===== src/rtl/sobel_pkg.sv =====
// sobel_pkg: shared pixel/gradient widths, window types and default frame geometry
// for the Sobel path (WIDTH default doubles as the line-buffer DEPTH).
package sobel_pkg;
    localparam int PIX_W = 8;
    localparam int GRAD_W = 11;
    localparam int MAG_MAX = 255;
    localparam int DEF_WIDTH = 640;
    localparam int DEF_HEIGHT = 480;
    typedef logic [PIX_W-1:0] pix_t;
    typedef logic signed [GRAD_W-1:0] grad_t;
    typedef pix_t [2:0][2:0] win_t;
    // The centre pixel carries zero weight in both Sobel kernels, so it is not passed on.
    typedef struct packed {
        pix_t [2:0] r0;
        pix_t [2:0] r2;
        pix_t r1_c0;
        pix_t r1_c2;
    } nbr_t;
    function automatic grad_t widen(input pix_t p);
        return grad_t'({{(GRAD_W-PIX_W){1'b0}}, p});
    endfunction
endpackage


===== src/rtl/sobel_kernel.sv =====
// sobel_kernel: two-stage Gx/Gy -> |Gx|+|Gy| pipeline with its valid/last pipe.
// SOBEL_THRESH_EN switches the stage-2 output to a binarised THRESH compare.
module sobel_kernel
    import sobel_pkg::*;
#(
    parameter int THRESH = 128
) (
    input  logic clk,
    input  logic rst,
    input  logic win_valid,
    input  logic win_last,
    input  nbr_t nbr,
    output pix_t mag,
    output logic valid,
    output logic frame_done
);
    grad_t gx, gy, gx_next, gy_next;
    logic v1, last1;
    logic [GRAD_W-1:0] sum;
`ifdef SOBEL_THRESH_EN
    localparam logic [GRAD_W-1:0] THR = GRAD_W'(THRESH);
`else
    localparam logic [GRAD_W-1:0] SAT = GRAD_W'(MAG_MAX);
`endif

    always_comb begin
        gx_next = (widen(nbr.r0[2]) + (widen(nbr.r1_c2) <<< 1) + widen(nbr.r2[2]))
                - (widen(nbr.r0[0]) + (widen(nbr.r1_c0) <<< 1) + widen(nbr.r2[0]));
        gy_next = (widen(nbr.r0[0]) + (widen(nbr.r0[1]) <<< 1) + widen(nbr.r0[2]))
                - (widen(nbr.r2[0]) + (widen(nbr.r2[1]) <<< 1) + widen(nbr.r2[2]));
        sum = (gx[GRAD_W-1] ? -gx : gx) + (gy[GRAD_W-1] ? -gy : gy);
    end

    always_ff @(posedge clk or negedge rst) begin
        if (!rst) begin
            gx <= '0;
            gy <= '0;
            v1 <= 1'b0;
            last1 <= 1'b0;
            mag <= '0;
            valid <= 1'b0;
            frame_done <= 1'b0;
        end else begin
            v1 <= win_valid;
            last1 <= win_valid && win_last;
            if (win_valid) begin
                gx <= gx_next;
                gy <= gy_next;
            end
            valid <= v1;
            frame_done <= last1;
`ifdef SOBEL_THRESH_EN
            mag <= (sum >= THR) ? '1 : '0;
`else
            mag <= (sum > SAT) ? '1 : sum[PIX_W-1:0];
`endif
        end
    end
endmodule


===== src/rtl/sobel_window_core.sv =====
// sobel_window_core: 3x3 window shift and row/col tracking feeding sobel_kernel.
// Optional SOBEL_THRESH_EN binarises the output against THRESH.
module sobel_window_core
    import sobel_pkg::*;
#(
    parameter int WIDTH = DEF_WIDTH,
    parameter int HEIGHT = DEF_HEIGHT,
    parameter int THRESH = 128
) (
    input  logic clk,
    input  logic rst,
    input  logic frame_start_i,
    input  logic we_i,
    input  pix_t data0_i,
    input  pix_t data1_i,
    input  pix_t data2_i,
    output pix_t mag_o,
    output logic valid_o,
    output logic frame_done_o
);
    localparam int CW = $clog2(WIDTH);
    localparam int RW = $clog2(HEIGHT);
    localparam logic [CW-1:0] COL_LAST = CW'(WIDTH - 1);
    localparam logic [RW-1:0] ROW_LAST = RW'(HEIGHT - 1);

    logic [CW-1:0] col, cur_col, col_next;
    logic [RW-1:0] row, cur_row, row_next;
    logic completes, last_pix, win_valid, win_last;
    win_t win;
    nbr_t nbr;

    // A frame_start coinciding with a write makes that pixel (0,0).
    always_comb begin
        cur_col = frame_start_i ? '0 : col;
        cur_row = frame_start_i ? '0 : row;
        col_next = (cur_col == COL_LAST) ? '0 : cur_col + 1'b1;
        row_next = (cur_col != COL_LAST || cur_row == ROW_LAST) ? cur_row : cur_row + 1'b1;
        completes = we_i && cur_col >= CW'(2) && cur_row >= RW'(2);
        last_pix = cur_col == COL_LAST && cur_row == ROW_LAST;
    end

    always_ff @(posedge clk or negedge rst) begin
        if (!rst) begin
            col <= '0;
            row <= '0;
            win <= '0;
            win_valid <= 1'b0;
            win_last <= 1'b0;
        end else begin
            win_valid <= completes;
            win_last <= last_pix;
            if (we_i) begin
                col <= col_next;
                row <= row_next;
                win <= {{data2_i, win[2][2:1]}, {data1_i, win[1][2:1]}, {data0_i, win[0][2:1]}};
            end else if (frame_start_i) begin
                col <= '0;
                row <= '0;
            end
        end
    end

    assign nbr = '{r0: win[0], r2: win[2], r1_c0: win[1][0], r1_c2: win[1][2]};

    sobel_kernel #(.THRESH(THRESH)) u_kernel (
        .clk(clk),
        .rst(rst),
        .win_valid(win_valid),
        .win_last(win_last),
        .nbr(nbr),
        .mag(mag_o),
        .valid(valid_o),
        .frame_done(frame_done_o)
    );
endmodule


===== config.mk =====
export PLATFORM = ihp-sg13g2
export DESIGN_NAME = sobel_window_core
export DESIGN_NICKNAME = d
export VERILOG_FILES = /design/src/rtl/sobel_pkg.sv /design/src/rtl/sobel_kernel.sv /design/src/rtl/sobel_window_core.sv
export SDC_FILE = /design/constraint.sdc
export NUM_CORES = 1
export LEC_CHECK = 0
export CAP_MARGIN = 25
export CORE_AREA = 18 18 191 194
export DETAILED_ROUTE_END_ITERATION = 16
export DIE_AREA = 0 0 209 212
export DONT_BUFFER_PORTS = 1
export GPL_TIMING_DRIVEN = 0
export PLACE_DENSITY = 0.83
export SYNTH_ARGS = -nofsm -noshare
export SYNTH_HDL_FRONTEND = slang
export SYNTH_SLANG_ARGS = --single-unit

===== constraint.sdc =====
create_clock -name clk -period 5.7 [get_ports clk]
set_clock_uncertainty 0.05 [all_clocks]
set_input_delay 0.57 -clock clk [delete_from_list [all_inputs] [get_ports clk]]
set_output_delay 0.57 -clock clk [all_outputs]
set_load 0.05 [all_outputs]

==> summary.md, run 1 <==
| Metric | Value |
|---|---|
| Post-synthesis compound-gate area fraction | 13.8% |
| Synth cell types | 39 |
| Rel. slew slack | 84.4% |
| Post-CTS sizing | 0 |
| Root Buffer | buf_8 |
| Worst-skew pair later-pin latency | between 0.3 and 0.4 ns |
| Final setup viols | 0 |
| Synth area leaders | dfrbpq_1 (35%), xnor2_1 (11%), mux2_1 (5.5%) |
| Syn nets | roughly 1300 |
| Critical path class | flop to flop |
| Leakage power | 781 nW |
| Filler cells | ~1500 |
| Power Density | 239 nW/um^2 |
| I/O pin cnt | 38 |
| Maximum number of pins on one net before global-route repair | between 100 and 150 |
| Setup crit end kind | flop |
| Tapcells | 0 |
| Final Hold Fails | 0 |
| Area delta synth->final | 10.3% |
| Sw Pwr | between 1.5 and 2 mW |
| Post-synth top area share | 34.8% |
| First-iteration detailed-routing DRC count | 517 |
| DP HPWL | 24.2 mm |
| Arr. time, crit path | between 3 and 4 ns |
| Status | finished with violations |
| Total core area | 30000 sq um |
| Post-route setup slack | 2.53 ns |
| Final min period | 3.17 ns |
| First-pass GRT wire length | 53.2 mm |
| Vias | 8568 |
| Failing checks | max-fanout violations |
| Clock power share | 25.2% |
| Register Area | 6170 sq um |
| Starting density of the core | 59.2% |
| NumNets Final | 1352 |
| Mux contribution to synthesized area | 5.75% |
| Max Slew Vio Count | 0 |
| Register bit total from synthesis | 126 |
| WHS | 0.143 ns |
| Cts hold-fix bufs | 0 |
| Via count of the first global-routing pass | 8422 |
| Max Root-Sink Buffers | 3 |
| Antenna cells | 0 |
| Die Height | 212 microns |
| Share of power burned in registers | between 30% and 40% |
| Worst-margin pin slew | 0.392 ns |
| Drt total wl | 33.2 mm |
| RSZ-0062 raised after global routing | false |
| Commonest non-fill, non-tap cell in the layout | xnor2_1 |
| Wire length per cell | 25.1 microns |
| Cell Int Power | 3.07 mW |
| Max Cap Viol | 0 |
| Total grt overflow | 0 |
| Setup TNS | 0 ns |
| Max IR drop VDD | 5.33 mV |
| Most frequent cells in the layout | xnor2_1 (134), dfrbpq_1 (126), buf_1 (112), nand2_1 (109), o21ai_1 (102) |
| Combinational family with the most area after synthesis | simple AND/OR/NAND/NOR gates |
| CTS tree | done |
| Sequential fraction of the synthesis area | 34.8% |
| H-tree depth | 5 |
| Xor-xnor portion of the synthesized cell area | between 10 and 15% |
| Total Routing Usage GR | 10.1% |
| GPL Wtd Cong | 0.476 |
| Worst-path fanout max | 8 |
| Hold WC Path Type | flop to flop |
| Multi-input logic area | between 10000 and 15000 sq um |
| Antenna-violating nets left | 0 |
| Vias per cell | 6.47 |
| Synth Warn # | 1 |
| Post-synthesis simple-gate area fraction | 24.5% |
| Req. time, crit path | about 6 ns |
| Comb pwr share | 44.6% |
| Final period util | 55.7% |
| Area leader, netlist | dfrbpq_1 |
| Post-Synthesis Cells | between 1000 and 1500 |
| Max-fanout violation count | 1 |
| Net Sw Frac | ~34% |
| Port buffer count | 0 |
| Die W | 209 microns |
| Startpoint Class | flop |
| Antenna violations before repair | 0 |
| Maximum clock rate | 315 MHz |
| TritonRoute pass-1 iters | 5 |
| Mean Syn Cell Area | 14.4 sq um |
| Number of setup buffers added after CTS | 0 |
| Dpl ws | 2.56 ns |
| DRC Markers | 0 |
| Die area | 44300 sq um |
| Share of cells above drive strength 1 | about 7.7% |
| CTS Sinks | 126 |
| TritonCTS buffer count | 49 |
| Clk slew on worst S/H paths | approximately 0.02 ns |
| Cell Rows | 46 |
| Post-Syn Area | 17700 sq um |
-- worst max-delay path, stage by stage (launching register included) --
cell,delay (ns)
dfrbpq_1,0.18
buf_8,0.08
buf_1,0.16
a21o_1,0.16
a221oi_1,0.30
a221oi_1,0.16
o21ai_1,0.25
nand2_1,0.11
a221oi_1,0.31
xnor2_1,0.23
xnor2_1,0.25
nor2b_2,0.08
o21ai_1,0.07
a221oi_1,0.36
xnor2_1,0.18
mux2_1,0.12
-- cell families (layout without fill, tap and decap cells) --
group                  after synthesis  count (layout)
XOR/XNOR                           180             180
multiplexers                        56              56
buffers and inverters              140             233
AO/OA/AOI/OAI                      239             239
flip-flops                         126             126
AND/OR/NAND/NOR                    490             490
-- flip-flops by register name, summed over array words and instances, names as in the netlist, 8 cells and up --
register,flops
row,9
col,10
win,8
nbr,64
u_kernel.gy,11
u_kernel.mag,8
u_kernel.gx,10
-- per-stage QoR --
stage               area [sq um]  util [%]  instances  total power, mW
floorplan                  17700         -       1231             3.11
global placement           17700      59.2       1231             3.39
detailed placement         18000      60.2       1273             3.46
CTS                        19600      65.3       1324             4.66
global route               19600      65.3       1324             4.95
finish                     19600      65.3       1324             4.67
-- power groups by stage --
stage	sequential [mW]	combinational [mW]	clock, mW
after detailed placement	1.42	2.04	0
final	1.41	2.08	1.18
after CTS	1.41	2.07	1.18
after global placement	1.41	1.97	0
after floorplan	1.40	1.71	0
after global routing	1.42	2.31	1.22
-- path summary, 6_finish.rpt --
kind	start	end	slack [ns]	depth (start not counted)
max in group asynchronous	rst	u_kernel.mag[7]	5.27	0
worst max register to register	nbr[57]	u_kernel.gx[8]	2.53	15
worst min register to register	u_kernel.v1	u_kernel.valid	0.14	0
worst min-delay path	u_kernel.v1	u_kernel.valid	0.14	0
worst max-delay path	nbr[57]	u_kernel.gx[8]	2.53	15
min in group asynchronous	rst	row[2]	0.26	0
-- area by class of cell --
| class | count | share of cell area [%] |
|---|---|---|
| clock buffer | 49 | 7.69 |
| timing repair buffer | 42 | 1.56 |
| sequential | 126 | 31.6 |
| inverter | 37 | 1.06 |
| clock inverter | 2 | 0.0557 |
| buffer | 103 | 4.76 |
| multi-input combinational | 965 | 53.3 |
-- layer usage --
| layer | vias up | track usage [%] | wire (microns) | share of wire [%] |
|---|---|---|---|---|
| Metal5 | - | 0 | 32 | 0.096 |
| Metal1 | 4483 | - | - | - |
| Metal3 | 260 | 15.9 | 14700 | 44 |
| Metal4 | 4 | 0.282 | 1430 | 4.3 |
| Metal2 | 3821 | 25.3 | 17000 | 51 |
-- cells in the mapped netlist, drive strengths merged --
cell / number
and3: 7
mux2: 56
a221oi: 18
or2: 18
or4: 3
and2: 23
nand2b: 35
nor3: 41
dfrbpq: 126
nor2: 88
inv: 37
nand3: 54
a22oi: 13
a21o: 37
nand4: 40
nor4: 11
o21ai: 102
nand2: 111
nor2b: 39
or3: 10
nand3b: 6
and4: 4
buf: 103
xor2: 46
xnor2: 134
a21oi: 69
No activity file was read; power rests on OpenSTA's default activity.
==> run 2, diff against run 1 <==
clock period = 3.2 ns   (was 5.7 ns; I/O delays follow)
==> run 2 against run 1 <==
  * The run still ends with max-fanout violations unresolved
  * Setup slack got worse by 2.3 ns
  * Power is 79% higher
  * Die area is the same
  * Critical path depth increased by 3
  * Fmax grew 6.0%
  * Highest routed layer unchanged
==> summary.md, run 2 (synthesis results as in run 1) <==
| Metric | Value |
|---|---|
| Status | finished with violations |
| Failing checks | max-fanout violations |
| Total Routing Usage GR | 10.1% |
| Max-fanout violation count | 1 |
| Post-CTS sizing | 0 |
| GPL Wtd Cong | 0.476 |
| Total grt overflow | 0 |
| Metal3 global-route usage | about 16% |
| Die Height | 212 microns |
| Final period util | 93.6% |
| Worst-path fanout max | 8 |
| Vias per cell | 6.48 |
| I/O pin cnt | 38 |
| Post-route setup slack | approximately 0.21 ns |
| CTS Sinks | between 100 and 150 |
| Max Root-Sink Buffers | 3 |
| CP startpoint | nbr[57] |
| Tapcells | 0 |
| H-tree depth | 5 |
| DP Area | 18000 sq um |
| Max Slew Vio Count | 0 |
| Final instance area | 19800 sq um |
| DP HPWL | between 20 and 25 mm |
| Most frequent cells in the layout | xnor2_1 (134), dfrbpq_1 (126), buf_1 (112), nand2_1 (109), o21ai_1 (102) |
| Largest register FFs | 64 |
| Clk slew on worst S/H paths | 0.02 ns |
| Antenna-violating nets left | 0 |
| Filler cells | 1440 |
| Maximum clock rate | 334 MHz |
| DP Cell Count | roughly 1300 |
| Largest stage delay on the critical path | 0.30 ns |
| Final min period | 2.99 ns |
| Power Density | about 420 nW/um^2 |
| Metal2 GRT Util | 25.5% |
| WHS | 0.00889 ns |
| Leakage power | roughly 770 nW |
| Dpl ws | about 0.063 ns |
| Via count of the first global-routing pass | roughly 8500 |
| Reg2reg start | nbr[57] |
| Non-filler cells, final | 1341 |
| Antenna violations before repair | 0 |
| Max Cap Viol | 0 |
| Wire length per cell | 24.9 microns |
| Max IR drop VDD | approximately 7.6 mV |
| Die area | between 40000 and 50000 sq um |
| Final Power | 8.38 mW |
| Register Area | 6170 sq um |
| TritonCTS buffer count | around 50 |
| Drt total wl | 33.5 mm |
| Share of cells above drive strength 1 | 7.76% |
| Layer with the highest usage | Metal2 |
| Cell Rows | 46 |
| First-pass GRT wire length | roughly 54 mm |
| Port buffer count | 0 |
| Vias | 8694 |
| Commonest non-fill, non-tap cell in the layout | xnor2_1 |
| First-iteration detailed-routing DRC count | between 500 and 600 |
| Root Buffer | buf_8 |
| Startpoint Class | flop |
| Final setup viols | 0 |
| CP most frequent cell | xnor2_1 |
| Worst-skew pair later-pin latency | 0.38 ns |
| DRC Markers | 0 |
| Die W | 209 microns |
| NumNets Final | 1369 |
| Req. time, crit path | 3.40 ns |
| Total core area | between 20000 and 30000 sq um |
| Maximum number of pins on one net before global-route repair | 127 |
| Max stage delay cell, worst path | a221oi_1 |
| Final Hold Fails | 0 |
| Critical path class | flop to flop |
| CTS tree | done |
| Area delta synth->final | 11.7% |
| Arr. time, crit path | 3.20 ns |
| Multi-input logic area | ~10000 sq um |
| Starting density of the core | 59.2% |
| Grt Metal4 use | less than 1% |
| TritonRoute pass-1 iters | 5 |
| Antenna cells | 0 |
| Worst-margin pin slew | 0.358 ns |
| Setup crit end kind | flop |
| Rel. slew slack | 85.7% |
| Crit-path cells | buf_8, buf_1, a21o_1, a221oi_1, a221oi_1, o21ai_1, xnor2_1, nand3_1, a21oi_1, xnor2_1, xnor2_1, buf_2, nand2b_1, a21oi_1, a221oi_1, buf_2, xnor2_1, mux2_1 |
| Hold WC Path Type | input pin to asynchronous set/reset pin |
run 2: cell count changes in the layout (fill, tap and decap cells not counted):
| cell | before | now |
|---|---|---|
| dlygate4sd3_1 | 0 | 15 |
| buf_2 | 22 | 24 |
run 2: cell type report:
| cell class | instances | area share (%) |
|---|---|---|
| Clock inverter | 2 | 0.0549 |
| Multi-Input combinational cell | 965 | 52.6 |
| Timing Repair Buffer | 59 | 2.87 |
| Inverter | 37 | 1.04 |
| Clock buffer | 49 | 7.59 |
| Buffer | 103 | 4.70 |
| Sequential cell | 126 | 31.1 |
run 2: report_power, final:
| group | total (mW) | switching (mW) | internal (mW) |
|---|---|---|---|
| Sequential | 2.51 | 0.143 | 2.37 |
| Combinational | 3.77 | 2.11 | 1.66 |
| Clock | 2.10 | 0.614 | 1.48 |
run 2: worst paths after layout:
| kind | endpoint | slack, ns | cells past startpoint |
|---|---|---|---|
| setup / recovery | u_kernel.gx[8] | 0.21 | 18 |
| hold / removal | row[2] | 0.009 | 0 |
| setup reg to reg | u_kernel.gx[8] | 0.21 | 18 |
| hold reg to reg | u_kernel.valid | 0.14 | 0 |
| max in group asynchronous | u_kernel.mag[1] | 3.02 | 0 |
| min in group clk | nbr[36] | 0.03 | 1 |
run 2: worst max-delay path: cells and delay by family, from the launching register on:
family                 cells  cell delay, ns
AO/OA/AOI/OAI              7            1.18
XOR/XNOR                   4            0.62
buffers and inverters      4            0.52
flip-flops                 1            0.17
multiplexers               1            0.12
AND/OR/NAND/NOR            2            0.22
run 2: metal layers:
metal / wire [microns] / share of wire [%] / up-vias
Metal1: - / - / 4523
Metal2: 17300 / 52 / 3913
Metal3: 14800 / 44 / 254
Metal4: 1390 / 4.2 / 4
Metal5: 20 / 0.060 / -
run 2: what timing repair did:
| item | 4_1_cts | 5_1_grt |
|---|---|---|
| endpoints found under the setup margin | 0 | 3 |
| hold buffers | 11 | 4 |
| setup buffers | 0 | 2 |
| endpoints found under the hold margin | 11 | 4 |
run 2: per-stage QoR:
stage | TNS (ns) | utilization (%)
after floorplan | 0 | -
after global placement | 0 | 59.2
after detailed placement | 0 | 60.2
after CTS | 0 | 65.9
after global routing | -0.00580 | 66.1
final | 0 | 66.1
==> run 3, diff against run 2 <==
CORE_AREA = 18 18 149 250   (was 18 18 191 194)
DIE_AREA = 0 0 167 268   (was 0 0 209 212)
==> run 3 against run 2 <==
  * The flow still finishes with violations (max-fanout violations)
  * Non-clock buffer count increased by 5
  * Combinational power about the same
  * Core utilization decreased by 0.17 points
  * Final area increased by 0.21%
  * Wire length is 6.9% higher
  * Flip-flop and latch count is the same
  * Final cell count up 0.37%
  * Critical path depth did not move
  * Sequential share of layout area down 0.065 points
  * Setup slack gained 0.080 ns
==> summary.md, run 3 (synthesis results as in run 1) <==
| Metric | Value |
|---|---|
| Status | finished with violations |
| Failing checks | max-fanout violations |
| Share of cells above drive strength 1 | slightly below 8% |
| Antenna violations before repair | 0 |
| TritonRoute pass-1 iters | 5 |
| Largest stage delay on the critical path | 0.27 ns |
| Via count of the first global-routing pass | 8423 |
| CTS tree | done |
| First-pass GRT wire length | between 50 and 60 mm |
| Max-fanout violation count | 1 |
| Final Hold Fails | 0 |
| Share of power burned in registers | around 30% |
| Worst-margin pin slew | ~0.37 ns |
| Final Power | 8.41 mW |
| Reg2reg start | nbr[43] |
| Max stage delay cell, worst path | xnor2_1 |
| DP HPWL | 26.8 mm |
| Die area | 44800 sq um |
| Antenna-violating nets left | 0 |
| Max Slew Vio Count | 0 |
| Critical Path Sink | u_kernel.gy[8] |
| Maximum number of pins on one net before global-route repair | 127 |
| Total Routing Usage GR | 10.9% |
| Net Sw Frac | 34.1% |
| RSZ-0062 raised after global routing | false |
| Starting density of the core | between 50% and 60% |
| Vias per cell | 6.70 |
| Total grt overflow | 0 |
| Root Buffer | buf_8 |
| Commonest non-fill, non-tap cell in the layout | xnor2_1 |
| Worst-skew pair later-pin latency | approximately 0.38 ns |
| Reg2reg end | u_kernel.gy[8] |
| Filler cells | 1501 |
| Leakage power | 771 nW |
| Die W | 167 microns |
| Final instance area | 19900 sq um |
| CTS Sinks | 126 |
| Largest register FFs | 64 |
| Reg2Reg Setup Slack | 0.29 ns |
| Comb pwr share | 45.1% |
| H-tree depth | 5 |
| GPL Wtd Cong | 0.471 |
| CP startpoint | nbr[43] |
| DRC Markers | 0 |
| Req. time, crit path | around 3.4 ns |
| Clk slew on worst S/H paths | 0.03 ns |
| Vias | 9018 |
| Most frequent cells in the layout | xnor2_1 (134), dfrbpq_1 (126), buf_1 (114), nand2_1 (109), o21ai_1 (102) |
| Die Height | 268 microns |
| Setup crit end kind | flop |
| Dpl ws | around 0.013 ns |
| Max Root-Sink Buffers | 3 |
| Setup TNS | 0 ns |
| First-iteration detailed-routing DRC count | 789 |
| Antenna cells | 0 |
| Crit-path cells | buf_4, buf_1, nand2_1, a221oi_1, a21o_1, buf_2, nor3_2, xnor2_1, xor2_1, xor2_1, or2_1, buf_2, a21oi_1, nor3_1, nand4_1, or2_1, xnor2_1, a21oi_1 |
| Total core area | approximately 30000 sq um |
| NumNets Final | 1374 |
| Power Density | 423 nW/um^2 |
| Clock power share | 25.0% |
| Hold WC Path Type | input pin to asynchronous set/reset pin |
| DP Area | 18000 sq um |
| Tapcells | 0 |
| Critical path class | flop to flop |
| Worst-path fanout max | 8 |
| Post-route setup slack | approximately 0.29 ns |
| Final period util | about 90% |
| Area delta synth->final | 12.0% |
| Startpoint Class | flop |
| Wire length per cell | 26.6 microns |
| Maximum clock rate | 343 MHz |
| Final min period | around 3 ns |
| TritonCTS buffer count | between 40 and 50 |
| Drt total wl | 35.8 mm |
| Rel. slew slack | 85.3% |
| Cell Rows | 61 |
| Arr. time, crit path | 3.11 ns |
| Max Cap Viol | 0 |
| Max IR drop VDD | between 8 and 9 mV |
| Final setup viols | 0 |
| Cell Int Power | 5.54 mW |
| Sw Pwr | 2.87 mW |
| R2R depth | 18 |
| I/O pin cnt | 38 |
| Port buffer count | 0 |
-- run 3: cell count changes in the layout (fill, tap and decap cells not counted) --
cell   change
buf_1      +2
buf_2      +3
-- run 3: worst min-delay path by stage --
stage / slack [ns] / cells past startpoint / startpoint / to
CTS: 0.001 / 1 / data2_i[0] / nbr[32]
floorplan: 0.13 / 0 / u_kernel.last1 / u_kernel.frame_done
finish: 0.009 / 0 / rst / win[38]
global route: 0.0002 / 1 / data0_i[5] / nbr[61]
detailed placement: 0.14 / 0 / u_kernel.v1 / u_kernel.valid
global placement: 0.13 / 0 / u_kernel.v1 / u_kernel.valid
-- run 3: cell type report --
type | count | area, sq um | share of cell area (%)
clock inverter | 2 | 10.9 | 0.0548
timing repair buffer | 64 | 610 | 3.07
buffer | 103 | 931 | 4.69
multi-input combinational | 965 | 10400 | 52.5
inverter | 37 | 207 | 1.04
clock buffer | 49 | 1500 | 7.57
sequential | 126 | 6170 | 31.1
-- run 3: critical path: cells and delay by family (launching register included) --
| kind | cells | cell delay, ns |
|---|---|---|
| AND/OR/NAND/NOR | 6 | 0.83 |
| XOR/XNOR | 4 | 0.80 |
| AO/OA/AOI/OAI | 4 | 0.47 |
| buffers and inverters | 4 | 0.46 |
| flip-flops | 1 | 0.17 |
-- run 3: what timing repair did --
| item | in CTS | in global routing |
|---|---|---|
| hold buffers | 10 | 5 |
| pin swaps | 1 | 3 |
| endpoints found under the setup margin | 3 | 4 |
| setup buffers | 1 | 6 |
| resized for setup | 0 | 0 |
| endpoints found under the hold margin | 10 | 5 |
-- run 3: power by group through the flow --
| stage | Clock (mW) | Sequential, mW | Combinational, mW |
|---|---|---|---|
| 2_1_floorplan | 0 | 2.50 | 3.04 |
| 3_3_place_gp | 0 | 2.52 | 3.51 |
| 3_5_place_dp | 0 | 2.53 | 3.64 |
| 4_1_cts | 2.12 | 2.51 | 3.71 |
| 5_1_grt | 2.19 | 2.53 | 4.19 |
| 6_report | 2.11 | 2.51 | 3.79 |
-- run 3: through the flow --
step,hold slack [ns],instances,util [%]
floorplan,0.134,1231,-
global placement,0.134,1231,58.9
detailed placement,0.138,1273,59.9
CTS,0.00138,1335,65.5
global route,0.000219,1346,66.0
finish,0.00862,1346,66.0
-- run 3: per-layer routing --
layer | up-vias | GRT usage [%] | wire, microns
Metal5 | - | 0 | 55
Metal4 | 6 | 1.89 | 3970
Metal3 | 434 | 12.4 | 11800
Metal2 | 4052 | 32.0 | 20000
Metal1 | 4526 | - | -
